--- config.mk ---
export PLATFORM = ihp-sg13g2
export DESIGN_NAME = spi_slave_flat
export DESIGN_NICKNAME = d
export VERILOG_FILES = /design/src/rtl/spi_slave_if.sv /design/src/rtl/spi_slave.sv /design/src/flat_wrapper.sv
export SDC_FILE = /design/constraint.sdc
export NUM_CORES = 1
export LEC_CHECK = 0
export BUFFER_PORTS_ARGS = -buffer_cell sg13g2_buf_2
export CORE_MARGIN = 20
export CORE_UTILIZATION = 50
export DETAILED_ROUTE_END_ITERATION = 10
export PLACE_DENSITY = 0.78
export REMOVE_ABC_BUFFERS = 1
export SYNTH_ARGS = -nofsm -noshare
export SYNTH_HDL_FRONTEND = slang
export SYNTH_SLANG_ARGS = --single-unit
--- constraint.sdc ---
create_clock -name clk -period 1.6 [get_ports clk]
set_input_delay 0.32 -clock clk [delete_from_list [all_inputs] [get_ports clk]]
set_output_delay 0.32 -clock clk [all_outputs]
set_load 0.05 [all_outputs]
--- src/rtl/spi_slave_if.sv ---
// SPI slave bus: the three wire-side inputs plus the received-byte outputs.
interface spi_slave_if;
  logic       spi_clk;
  logic       spi_mosi;
  logic       spi_cs;
  logic [7:0] read_value;
  logic       done;
  logic       timeout_expired;
  logic       first_byte;
  logic [7:0] debug_info;

  modport slave (
    input  spi_clk, spi_mosi, spi_cs,
    output read_value, done, timeout_expired, first_byte, debug_info
  );

  modport master (
    output spi_clk, spi_mosi, spi_cs,
    input  read_value, done, timeout_expired, first_byte, debug_info
  );
endinterface

--- src/rtl/spi_slave.sv ---
// Receive-only SPI slave. Oversamples spi_clk/spi_mosi/spi_cs in the clk
// domain, shifts bits on the selected sampling edge and emits one byte per
// done pulse, tagged with whether it was the first byte of its frame.
module spi_slave #(
  parameter int CPOL            = 0,
  parameter int CPHA            = 0,
  parameter int LSBFIRST        = 1,
  parameter int TIMEOUT__NOT_CS = 0,
  parameter int TIMEOUT_CYCLES  = 1
) (
  input  logic        clk,
  input  logic        resetn,
  spi_slave_if.slave  bus
);

  localparam logic           POL      = 1'(CPOL);
  localparam int             IW       = (TIMEOUT_CYCLES < 2) ? 1 : $clog2(TIMEOUT_CYCLES + 1);
  localparam logic [IW-1:0]  IDLE_MAX = IW'(TIMEOUT_CYCLES);

  // [0] first flop, [1] synchronised value, [2] previous value for edges
  logic [2:0]    sclk_pipe;
  logic [1:0]    mosi_pipe;
  logic [1:0]    cs_pipe;
  logic          cs_d;

  logic          sclk_sync, sclk_prev, mosi_sync, cs_sync;
  logic          act_edge, deact_edge, sample_edge;
  logic          take_edge, frame_idle, tmo_next;
  logic [7:0]    shift_in;
  logic [IW-1:0] idle_next;

  logic [7:0]    shreg;
  logic [3:0]    bit_cnt;
  logic          first_pending;
  logic [IW-1:0] idle_cnt;
  logic [7:0]    read_value;
  logic          done, first_byte, timeout_expired;

  // Input synchronisers, reset to the lines' idle levels so no false edge
  // is seen on release.
  always_ff @(posedge clk or negedge resetn) begin
    if (!resetn) begin
      sclk_pipe <= {3{POL}};
      mosi_pipe <= 2'b00;
      cs_pipe   <= 2'b11;
      cs_d      <= 1'b1;
    end else begin
      sclk_pipe <= {sclk_pipe[1:0], bus.spi_clk};
      mosi_pipe <= {mosi_pipe[0], bus.spi_mosi};
      cs_pipe   <= {cs_pipe[0], bus.spi_cs};
      cs_d      <= cs_sync;
    end
  end

  assign sclk_sync   = sclk_pipe[1];
  assign sclk_prev   = sclk_pipe[2];
  assign mosi_sync   = mosi_pipe[1];
  assign cs_sync     = cs_pipe[1];
  assign act_edge    = (sclk_sync != POL) && (sclk_prev == POL);
  assign deact_edge  = (sclk_sync == POL) && (sclk_prev != POL);
  assign sample_edge = (CPHA != 0) ? deact_edge : act_edge;

  // Edge qualification and frame state. In CS mode an edge landing in the
  // same cycle CS is seen to deassert still counts, so a byte whose last bit
  // races the CS release completes.
  always_comb begin
    take_edge  = 1'b0;
    frame_idle = 1'b1;
    tmo_next   = 1'b1;
    shift_in   = 8'h00;
    idle_next  = idle_cnt;
    if (sample_edge)
      idle_next = '0;
    else if (idle_cnt != IDLE_MAX)
      idle_next = idle_cnt + 1'b1;
    if (TIMEOUT__NOT_CS != 0) begin
      take_edge  = sample_edge;
      frame_idle = (idle_cnt == IDLE_MAX);
      tmo_next   = (idle_next == IDLE_MAX);
    end else begin
      take_edge  = sample_edge && (!cs_sync || !cs_d);
      frame_idle = cs_sync;
      tmo_next   = cs_sync;
    end
    if (LSBFIRST != 0)
      shift_in = {shreg[6:0], mosi_sync};
    else
      shift_in = {mosi_sync, shreg[7:1]};
  end

  // Byte assembly: shift on qualified edges, publish on the 8th bit, and
  // discard any partial byte while the frame is idle.
  always_ff @(posedge clk or negedge resetn) begin
    if (!resetn) begin
      shreg           <= 8'h00;
      bit_cnt         <= 4'd0;
      first_pending   <= 1'b1;
      idle_cnt        <= IDLE_MAX;
      read_value      <= 8'h00;
      done            <= 1'b0;
      first_byte      <= 1'b0;
      timeout_expired <= 1'b1;
    end else begin
      done            <= 1'b0;
      idle_cnt        <= idle_next;
      timeout_expired <= tmo_next;
      if (take_edge) begin
        if (bit_cnt == 4'd7) begin
          read_value    <= shift_in;
          first_byte    <= first_pending;
          first_pending <= 1'b0;
          done          <= 1'b1;
          bit_cnt       <= 4'd0;
          shreg         <= 8'h00;
        end else begin
          shreg   <= shift_in;
          bit_cnt <= bit_cnt + 4'd1;
        end
      end else if (frame_idle) begin
        shreg         <= 8'h00;
        bit_cnt       <= 4'd0;
        first_pending <= 1'b1;
      end
    end
  end

  assign bus.read_value      = read_value;
  assign bus.done            = done;
  assign bus.first_byte      = first_byte;
  assign bus.timeout_expired = timeout_expired;
  assign bus.debug_info      = {cs_sync, sclk_sync, mosi_sync, first_pending, bit_cnt};

endmodule

--- src/flat_wrapper.sv ---
// flat-port wrapper written by rule: the top's interface ports become plain ports
module spi_slave_flat 
#(
  parameter int CPOL            = 0,
  parameter int CPHA            = 0,
  parameter int LSBFIRST        = 1,
  parameter int TIMEOUT__NOT_CS = 0,
  parameter int TIMEOUT_CYCLES  = 1
)
  (clk, resetn, bus_spi_clk, bus_spi_mosi, bus_spi_cs, bus_read_value, bus_done, bus_timeout_expired, bus_first_byte, bus_debug_info);
  spi_slave_if bus_i ();
  input  logic clk;
  input  logic resetn;
  input wire logic [$bits(bus_i.spi_clk)-1:0] bus_spi_clk;
  input wire logic [$bits(bus_i.spi_mosi)-1:0] bus_spi_mosi;
  input wire logic [$bits(bus_i.spi_cs)-1:0] bus_spi_cs;
  output wire logic [$bits(bus_i.read_value)-1:0] bus_read_value;
  output wire logic [$bits(bus_i.done)-1:0] bus_done;
  output wire logic [$bits(bus_i.timeout_expired)-1:0] bus_timeout_expired;
  output wire logic [$bits(bus_i.first_byte)-1:0] bus_first_byte;
  output wire logic [$bits(bus_i.debug_info)-1:0] bus_debug_info;
  assign bus_i.spi_clk = bus_spi_clk;
  assign bus_i.spi_mosi = bus_spi_mosi;
  assign bus_i.spi_cs = bus_spi_cs;
  assign bus_read_value = bus_i.read_value;
  assign bus_done = bus_i.done;
  assign bus_timeout_expired = bus_i.timeout_expired;
  assign bus_first_byte = bus_i.first_byte;
  assign bus_debug_info = bus_i.debug_info;
  spi_slave #(.CPOL(CPOL), .CPHA(CPHA), .LSBFIRST(LSBFIRST), .TIMEOUT__NOT_CS(TIMEOUT__NOT_CS), .TIMEOUT_CYCLES(TIMEOUT_CYCLES)) u_core (.clk(clk), .resetn(resetn), .bus(bus_i));
endmodule
### After elaboration in Yosys (flattened, before gate mapping)

Cells that the tools add are included.
W data, S select, Z words.

| storage, ports and cells | value |
|---|---|
| word-level logic and storage cells | 33 |
| input bits | 5 |
| register bits after elaboration | 30 |

| operators by class | value |
|---|---|
| equal/unequal tests | 2 |
| bitwise operators | 1 |
| $add $sub $neg | 1 |
| reduce and logical (&&, ||, !) cells | 8 |
| muxes and demuxes | 11 |

Operator list:

| cell | number |
|---|---|
| $mux W7 | 3 |
| $mux W4 | 3 |
| $mux W1 | 5 |
| $add A4 B1 Y4 const B | 1 |
| $eq A4 B3 Y1 const B | 1 |
| $reduce_and A2 Y1 | 2 |
| $logic_and A1 B1 Y1 | 2 |
| $logic_not A1 Y1 | 2 |
| $ne A2 B2 Y1 const B | 1 |
| $reduce_bool A2 Y1 | 1 |
| $logic_or A1 B1 Y1 | 1 |
| $not A1 Y1 | 1 |

### Logic depth before layout (Yosys ltp)

Gate-level depths: netlist (run 1).

| logic depth | value |
|---|---|
| depth in word-level cells | 5 |
| mapped depth | 4 |

### Least setup slack after synthesis (run 1)

No wires, ideal clock.

| path | value |
|---|---|
| path kind | flip-flop to flip-flop |
| from | reg u_core.bit_cnt[0] |
| to | reg u_core.read_value[0] (netlist: u_core.bus.read_value[0]) |
| period minus slack after synthesis | 1.080 ns |
| stages on the path, launching flop included | 5 |
| library setup time | 0.123 ns |
| data arrival time | 0.956 ns |
| slack | 0.520 ns |
| required time | 1.477 ns |
| path buffers | 1 |
| path through | dfrbpq_1 > nand3_1 > nor4_2 > buf_8 > mux2_1 |

| on the way | value |
|---|---|
| longest elaborated chain between the ends | 2 |

Ends and longest elaborated chain:

| what | RTL line | source |
|---|---|---|
| start: declaration | spi_slave.sv:33 | `logic [3:0] bit_cnt;` |
| start signal: assignment | spi_slave.sv:117 | `bit_cnt <= bit_cnt + 4'd1;` |
| $eq A4 B3 Y1 | spi_slave.sv:108 | `if (bit_cnt == 4'd7) begin` |
| $reduce_and A2 Y1 (no line) | -- |  |
| end signal: assignment | spi_slave.sv:109 | `read_value <= shift_in;` |
| end: declaration | spi_slave.sv:36 | `logic [7:0] read_value;` |

No other way between the ends.
A chain may end at the register's enable or synchronous reset.

### Final worst setup path (run 1)

| path | value |
|---|---|
| from | reg u_core.sclk_pipe[2] |
| to | reg u_core.first_byte (netlist: u_core.bus.first_byte) |

| on the way | value |
|---|---|
| longest elaborated chain between the ends | 4 |

Ends and longest elaborated chain:

| what | RTL line | source |
|---|---|---|
| start: declaration | spi_slave.sv:21 | `logic [2:0] sclk_pipe;` |
| start signal: assignment | spi_slave.sv:43 | `sclk_pipe <= {3{POL}};` |
| start signal: assignment | spi_slave.sv:48 | `sclk_pipe <= {sclk_pipe[1:0], bus.spi_clk};` |
| $not A1 Y1 | spi_slave.sv:59 | `assign act_edge = (sclk_sync != POL) && (sclk_prev == POL);` |
| $logic_and A1 B1 Y1 | spi_slave.sv:59 |  |
| $logic_and A1 B1 Y1 | spi_slave.sv:81 | `take_edge = sample_edge && (!cs_sync \|\| !cs_d);` |
| $reduce_and A2 Y1 (no line) | -- |  |
| end signal: assignment | spi_slave.sv:110 | `first_byte <= first_pending;` |
| end: declaration | spi_slave.sv:37 | `logic done, first_byte, timeout_expired;` |

No other way between the ends.

==> results of run 1 <==
-- placed cells by master (no fill, tap or decap), drive strengths merged --
| cell | netlist | routed |
|---|---|---|
| buf | 7 | 40 |
| nand3 | 6 | 6 |
| a22oi | 1 | 1 |
| and3 | 8 | 8 |
| or2 | 1 | 1 |
| a21o | 8 | 8 |
| or4 | 1 | 1 |
| nand2b | 1 | 1 |
| inv | 7 | 9 |
| mux2 | 9 | 9 |
| o21ai | 2 | 2 |
| a21oi | 2 | 2 |
| dfrbpq | 30 | 30 |
| nor4 | 1 | 1 |
| nor2 | 1 | 1 |
| a221oi | 1 | 1 |
| nor2b | 1 | 1 |
| nand4 | 1 | 1 |
| nand2 | 2 | 2 |
-- sequential cells by signal, summed over array words and instances (netlist names) --
| register | cells |
|---|---|
| u_core.cs_pipe | 2 |
| u_core.sclk_pipe | 3 |
| u_core.bus.read_value | 8 |
| u_core.first_pending | 1 |
| u_core.shreg | 7 |
| u_core.bus.first_byte | 1 |
| u_core.cs_d | 1 |
| u_core.bus.done | 1 |
| u_core.mosi_pipe | 2 |
| u_core.bit_cnt | 4 |
-- cell families (layout without fill, tap and decap cells) --
kind of cell,count (synthesis),after routing
AO/OA/AOI/OAI,14,14
multiplexers,9,9
AND/OR/NAND/NOR,23,23
flip-flops,30,30
buffers and inverters,14,49
-- layer usage --
metal	global-route usage, %	share of wire (%)	up-vias
Metal5	0	0	-
Metal4	0	1.4	0
Metal3	7.736	49	10
Metal2	11.22	49	349
Metal1	-	-	403
-- cell type report --
type / instances / area, um2 / share of cell area, %
timing repair buffer: 31 / 268.5 / 10.95
sequential: 30 / 1470 / 59.91
clock buffer: 9 / 81.65 / 3.328
clock inverter: 2 / 10.89 / 0.4438
multi-input combinational: 46 / 584.2 / 23.82
inverter: 7 / 38.10 / 1.553
-- power breakdown --
group	switching, mW	internal [mW]
logic	0.0636	0.0254
clock network	0.156	0.113
registers	0.0158	1.04
total	0.235	1.18
-- final timing paths --
check / startpoint / end / slack (ns) / cells after the start
min in group asynchronous: resetn / u_core.bus.read_value[2] / 0.27 / 1
hold / removal: bus_spi_clk / u_core.sclk_pipe[0] / 0.18 / 1
setup / recovery: u_core.sclk_pipe[2] / u_core.bus.first_byte / 0.45 / 4
setup reg to reg: u_core.sclk_pipe[2] / u_core.bus.first_byte / 0.45 / 4
max in group asynchronous: resetn / u_core.bit_cnt[2] / 0.82 / 3
hold reg to reg: u_core.sclk_pipe[0] / u_core.sclk_pipe[1] / 0.19 / 0
==> flow_metrics.py, run 1 <==
metrics = {
    "detailed_routing": {
        "route.metal3.wl_um": 1598,
        "ant_nets": 0,
        "dr_wl_metal4_um": 46,
        "via_count": 762,
        "wl_per_cell_um": 25.84,
        "wl_metal2_um": 1585,
        "drt_iter0_markers": 40,
        "wirelength_um": 3230,
        "vias_per_cell": 6.096,
        "route.detailed.drc": 0,
        "firstDrtPassIters": 4,
    },
    "floorplanning": {
        "pin_count": 24,
        "die_h_um": 105.7,
        "fp.dieW_um": 105.7,
        "core_um2": 3948,
        "start_util_pct": 54.69,
        "row_count": 16,
        "dieArea_um2": 11180,
        "tapCellCount": 0,
    },
    "setup_path": {
        "critPathLaunchType": "register",
        "crit_type": "register to register",
        "cp.required_ns": 1.71,
        "cp_slowest_cell": "nor4_2",
        "cp_num_buf_inv": 1,
        "cpPeakStageDelay_ns": 0.28,
        "path_cells": "nand2b_2 -> nor4_2 -> buf_2 -> mux2_1",
        "end_kind": "register",
        "cp.arrival_ns": 1.25,
        "crit_family": "simple AND/OR/NAND/NOR gates",
        "critPathMaxFanout": 8,
    },
    "clocking": {
        "ctsResizeCount": 0,
        "cts-root-buf": "buf_2",
        "cts-buffers-inserted": 9,
        "cts_tree": "done",
        "clk_path_buf_depth": 2,
        "clk_pin_slew_ns": 0.05,
        "cts_hold_buf": 0,
        "htree_levels": 3,
        "postCtsSetupBuffers": 0,
        "clkLatencyLatePin_ns": 0.23,
        "clock_sinks": 30,
    },
    "yosys": {
        "synth.avg_cell_area_um2": 23.99,
        "synth_area_leader_cell": "dfrbpq_1",
        "yosysMostFrequentCell": "dfrbpq_1",
        "synth_cell_types": 20,
        "synth-simple-area-share_pct": 11.93,
        "yosysWarnings": 1,
        "synth_area_um2": 2159,
        "synth_xor_area_share_pct": 0,
        "synth_comb_area_leader": "simple AND/OR/NAND/NOR gates",
        "synth_flop_cell": "dfrbpq_1",
        "yosys-top-cells-count": "30 x dfrbpq_1, 9 x mux2_1, 8 x a21o_1, 8 x and3_1, 7 x inv_1",
        "synth_top_area_share_pct": 68.07,
        "synth_seq_cells": 30,
        "synth_area_leaders": "dfrbpq_1 68%, mux2_1 7.6%, a21o_1 4.7%",
        "synthMuxAreaShare_pct": 7.563,
        "ys_seq_area_share_pct": 68.07,
        "synth_compound_area_share_pct": 7.561,
        "netlist_instances": 90,
    },
    "timing": {
        "setup-violations-final": 0,
        "drv_fanout": 0,
        "max_slew_margin_pct": 82.86,
        "worst_pin_slew_ns": 0.4297,
        "setup_tns_ns": 0,
        "final_hold_viol_count": 0,
        "slew_viol_final": 0,
        "setup_ws_ns": 0.4531,
        "whs_ns": 0.1789,
        "fmax_ghz": 0.8719,
        "rsz0062_at_grt": "no",
        "period_minus_slack_ns": 1.147,
        "fin_crit_sh_pct": 71.68,
        "clock_skew_ns": 0.006561,
    },
    "pwr": {
        "power_density_nw_per_um2": 575.0,
        "power_mw": 1.410,
        "vdd_drop_max_uv": 4665,
        "p_leak_nw": 106.1,
    },
    "global_routing": {
        "antenna_found_initial": 0,
        "grt_pass1_wl_um": 5320,
        "track_usage_pct": 4.631,
        "grt_pass1_vias": 833,
        "grt_max_degree": 9,
        "grt-ovfl-total": 0,
    },
    "placed_design": {
        "dp_hpwl_um": 2451,
        "place.gp.congestion": 0.4895,
        "dpl_cell_area_um2": 2361,
        "dp_cells": 114,
        "preCtsSetupSlack_ns": 0.4689,
        "portBuffers": 23,
    },
    "cells_and_area": {
        "fin_area_um2": 2453,
        "diodes": 0,
        "drive_gt1_share_pct": 28.00,
        "utilization_pct": 62.13,
        "nFillCells": 202,
        "nets": 130,
        "final_cells": 125,
        "area_delta_synth_final_pct": 13.61,
    },
    "run": {
        "maxCapViolCount": 0,
    },
    "worst_hold_path": {
        "hold_path_class": "primary input to register",
    },
    "status": {
        "outcome": "completed",
    },
}
No activity file was read; power rests on OpenSTA's default activity.
==> run 2: changes to the inputs <==
CORE_UTILIZATION = 48   (was 50)
PLACE_DENSITY = 0.79   (was 0.78)
clock period = 1.05 ns   (was 1.6 ns; I/O delays follow)
==> flow_metrics.py, run 2 (synthesis gave the netlist of run 1 again) <==
metrics = {
    "status": {
        "outcome": "completed",
    },
    "clocking": {
        "clk_path_buf_depth": 2,
        "cts-buffers-inserted": 9,
        "clk_pin_slew_ns": 0.05,
        "cts_tree": "done",
        "htree_levels": 3,
        "cts-root-buf": "buf_2",
        "clkLatencyLatePin_ns": 0.22,
        "clock_sinks": 30,
    },
    "setup_path": {
        "critPathMaxFanout": 8,
        "crit_type": "register to register",
        "cp.required_ns": 1.15,
        "cp.arrival_ns": 1.12,
        "critPathLaunchType": "register",
        "end_kind": "register",
    },
    "floorplanning": {
        "fp.dieW_um": 107.1,
        "row_count": 17,
        "tapCellCount": 0,
        "dieArea_um2": 11460,
        "pin_count": 24,
        "die_h_um": 107.1,
        "start_util_pct": 50.36,
        "core_um2": 4287,
    },
    "cells_and_area": {
        "nets": 137,
        "layout_commonest_cell": "buf_2",
        "drive_gt1_share_pct": 28.79,
        "area_delta_synth_final_pct": 16.89,
        "largest_register_ff_count": 8,
        "regMostFlops": "u_core.bus.read_value",
        "diodes": 0,
        "fin_area_um2": 2524,
        "reg_top3": "u_core.bus.read_value (8), u_core.shreg (7), u_core.bit_cnt (4)",
        "final_cells": 132,
        "final_cell_mix": "33 x buf_2, 28 x dfrbpq_1, 13 x buf_1",
    },
    "detailed_routing": {
        "drt_iter0_markers": 27,
        "ant_nets": 0,
        "via_count": 823,
        "firstDrtPassIters": 4,
        "route.detailed.drc": 0,
        "wirelength_um": 3407,
        "vias_per_cell": 6.235,
        "wl_per_cell_um": 25.81,
    },
    "placed_design": {
        "portBuffers": 23,
        "dp_hpwl_um": 2568,
        "dp_cells": 118,
        "place.gp.congestion": 0.5005,
        "dpl_cell_area_um2": 2390,
    },
    "timing": {
        "setup_tns_ns": 0,
        "drv_fanout": 0,
        "setup-violations-final": 0,
        "worst_pin_slew_ns": 0.2215,
        "rsz0062_at_grt": "yes",
        "fmax_ghz": 0.9845,
        "final_hold_viol_count": 0,
        "whs_ns": 0.07583,
        "fin_crit_sh_pct": 96.74,
        "slew_viol_final": 0,
        "period_minus_slack_ns": 1.016,
        "clock_skew_ns": 0.006808,
        "max_slew_margin_pct": 91.17,
    },
    "global_routing": {
        "antenna_found_initial": 0,
        "grt_pass1_vias": 880,
        "grt-ovfl-total": 0,
        "track_usage_pct": 4.565,
        "grt_max_degree": 9,
        "grt_pass1_wl_um": 5378,
    },
    "run": {
        "maxCapViolCount": 0,
    },
    "pwr": {
        "power_mw": 2.172,
        "vdd_drop_max_uv": 4630,
        "p_leak_nw": 124.3,
        "power_density_nw_per_um2": 860.8,
    },
    "worst_hold_path": {
        "hold_path_class": "primary input to register",
    },
}
## run 2: changes by cell type in the layout (fill, tap and decap cells not counted)
cell,change
dfrbpq_1,-2
buf_1,+6
dfrbpq_2,+2
buf_8,+1
## run 2: final timing paths
path                              startpoint                  endpoint  slack, ns  cells after the start
setup / recovery           u_core.bit_cnt[1]  u_core.bus.read_value[3]       0.03                      4
hold / removal                  bus_spi_mosi       u_core.mosi_pipe[0]       0.08                      1
setup reg to reg           u_core.bit_cnt[1]  u_core.bus.read_value[3]       0.03                      4
hold reg to reg            u_core.cs_pipe[0]         u_core.cs_pipe[1]       0.20                      0
max in group asynchronous             resetn         u_core.bit_cnt[3]       0.54                      2
min in group asynchronous             resetn           u_core.shreg[1]       0.22                      1
## run 2: critical path: stages, from the launching register on
cell	delay (ns)
dfrbpq_2	0.21
nand3_1	0.13
nor4_2	0.25
buf_8	0.15
mux2_1	0.16
## run 2: area by class of cell
type / instances / area [um2]
Multi-Input combinational cell: 46 / 584.2
Fill cell: 217 / 1764
Inverter: 7 / 38.10
Sequential cell: 30 / 1473
Clock buffer: 9 / 81.65
Clock inverter: 2 / 10.89
Timing Repair Buffer: 38 / 335.7
## run 2: power breakdown
part           switching, mW  internal, mW
Sequential            0.0204          1.58
Clock                  0.235         0.173
Combinational          0.112        0.0491
## run 2: metal layers
layer | vias up | wire [um] | global-route usage, %
Metal1 | 416 | - | -
Metal2 | 391 | 1649 | 10.37
Metal3 | 16 | 1670 | 8.001
Metal4 | 0 | 87 | 0.1751
Metal5 | - | 0 | 0
## run 2: repair_timing
action	in CTS	in global routing
setup buffers	0	3
pin swaps	0	2
endpoints found under the hold margin	0	0
endpoints found under the setup margin	1	8
resized for setup	1	4
hold buffers	0	0
## run 2: through the flow
step / utilization, % / worst slack [ns]
after global routing: 58.87 / -0.006217
after CTS: 58.02 / 0.01090
after detailed placement: 55.73 / 0.003749
final: 58.87 / 0.03428
after global placement: 55.73 / 0.08363
after floorplan: - / -0.2862
==> run 3: changes to the inputs <==
RECOVER_POWER = 100   (was default)
==> flow_metrics.py, run 3 (synthesis gave the netlist of run 1 again) <==
metrics = {
    "global_routing": {
        "grt-ovfl-total": 0,
        "track_usage_pct": 4.565,
        "antenna_found_initial": 0,
        "grt_pass1_vias": 880,
        "grt_pass1_wl_um": 5378,
        "grt_max_degree": 9,
    },
    "cells_and_area": {
        "area_delta_synth_final_pct": 16.13,
        "regArea_um2": 1473,
        "reg_top3": "u_core.bus.read_value (8), u_core.shreg (7), u_core.bit_cnt (4)",
        "final_cell_mix": "28 x dfrbpq_1, 24 x buf_2, 22 x buf_1",
        "nets": 137,
        "regMostFlops": "u_core.bus.read_value",
        "nFillCells": 215,
        "largest_register_ff_count": 8,
        "diodes": 0,
        "multi_input_area_um2": 584.2,
        "layout_commonest_cell": "dfrbpq_1",
        "drive_gt1_share_pct": 21.97,
    },
    "setup_path": {
        "cp.required_ns": 1.15,
        "reg2reg_depth": 4,
        "critPathLaunchType": "register",
        "crit_type": "register to register",
        "startpoint": "u_core.bit_cnt[1]",
        "r2r_start": "u_core.bit_cnt[1]",
        "end_kind": "register",
        "critPathMaxFanout": 8,
        "r2r_slack_ns": 0.03,
        "cp.arrival_ns": 1.12,
        "r2r_end": "u_core.bus.read_value[3]",
    },
    "clocking": {
        "cts-root-buf": "buf_2",
        "clock_sinks": 30,
        "htree_levels": 3,
        "clkLatencyLatePin_ns": 0.22,
        "cts_hold_buf": 0,
        "clk_path_buf_depth": 2,
        "clk_pin_slew_ns": 0.05,
        "cts_tree": "done",
        "cts-buffers-inserted": 9,
    },
    "pwr": {
        "p_leak_nw": 125.5,
        "vdd_drop_max_uv": 4630,
        "power_density_nw_per_um2": 866.0,
        "power_mw": 2.171,
    },
    "timing": {
        "period_minus_slack_ns": 1.017,
        "drv_fanout": 0,
        "clock_skew_ns": 0.006779,
        "fmax_ghz": 0.9833,
        "setup_ws_ns": 0.03301,
        "setup-violations-final": 0,
        "slew_viol_final": 0,
        "max_slew_margin_pct": 91.20,
        "fin_crit_sh_pct": 96.86,
        "final_hold_viol_count": 0,
        "worst_pin_slew_ns": 0.2207,
        "rsz0062_at_grt": "yes",
    },
    "floorplanning": {
        "fp.dieW_um": 107.1,
        "pin_count": 24,
        "row_count": 17,
        "dieArea_um2": 11460,
        "tapCellCount": 0,
        "start_util_pct": 50.36,
        "core_um2": 4287,
        "die_h_um": 107.1,
    },
    "detailed_routing": {
        "route.detailed.drc": 0,
        "firstDrtPassIters": 4,
        "wirelength_um": 3393,
        "ant_nets": 0,
        "wl_per_cell_um": 25.70,
        "vias_per_cell": 6.197,
        "drt_iter0_markers": 40,
        "via_count": 818,
    },
    "placed_design": {
        "portBuffers": 23,
        "preCtsSetupSlack_ns": 0.003749,
        "dp_hpwl_um": 2568,
        "place.gp.congestion": 0.5005,
    },
    "run": {
        "maxCapViolCount": 0,
    },
    "worst_hold_path": {
        "min-delay-start": "bus_spi_mosi",
        "hold_path_class": "primary input to register",
        "hold_depth": 1,
        "hold_path_end": "u_core.mosi_pipe[0]",
    },
    "status": {
        "outcome": "completed",
    },
}
## run 3: worst max-delay path, stage by stage (launching register included)
cell      delay [ns]
dfrbpq_2        0.21
nand3_1         0.14
nor4_2          0.25
buf_8           0.15
mux2_1          0.16
## run 3: power by group
part | switching [mW] | internal (mW)
Combinational | 0.112 | 0.0483
Sequential | 0.0206 | 1.58
Clock | 0.235 | 0.173
## run 3: area by class of cell
class / instances / area share, %
Timing Repair Buffer: 38 / 12.74
Clock buffer: 9 / 3.256
Clock inverter: 2 / 0.4342
Inverter: 7 / 1.520
Multi-Input combinational cell: 46 / 23.30
Sequential cell: 30 / 58.76
## run 3: metal layers
layer	wire length [um]	global-route usage, %	part of all wire (%)
Metal2	1648	10.37	49
Metal3	1648	8.001	49
Metal4	96	0.1751	2.8
Metal5	0	0	0
## run 3: worst max path at each step
stage                               endpoint  slack (ns)  cells past startpoint
global route        u_core.bus.read_value[3]      -0.006                      4
CTS                 u_core.bus.read_value[3]        0.01                      4
detailed placement  u_core.bus.read_value[2]       0.004                      4
floorplan           u_core.bus.read_value[0]       -0.29                      3
finish              u_core.bus.read_value[3]        0.03                      4
global placement    u_core.bus.read_value[4]        0.08                      4
## run 3: through the flow
step / cell area, um2 / setup TNS [ns] / hold slack, ns / util, % / cells
2_1_floorplan: 2092 / -3.434 / 0.1836 / - / 83
3_3_place_gp: 2390 / 0 / 0.1838 / 55.73 / 118
3_5_place_dp: 2390 / 0 / 0.1842 / 55.73 / 118
4_1_cts: 2488 / 0 / 0.06360 / 58.02 / 129
5_1_grt: 2508 / -0.009586 / 0.03784 / 58.49 / 132
6_report: 2508 / 0 / 0.07590 / 58.49 / 132
## run 3: repair_timing
item,4_1_cts,5_1_grt
gates resized for setup,1,4
pin swaps,0,2
setup buffers,0,3
setup endpoints to repair,1,8
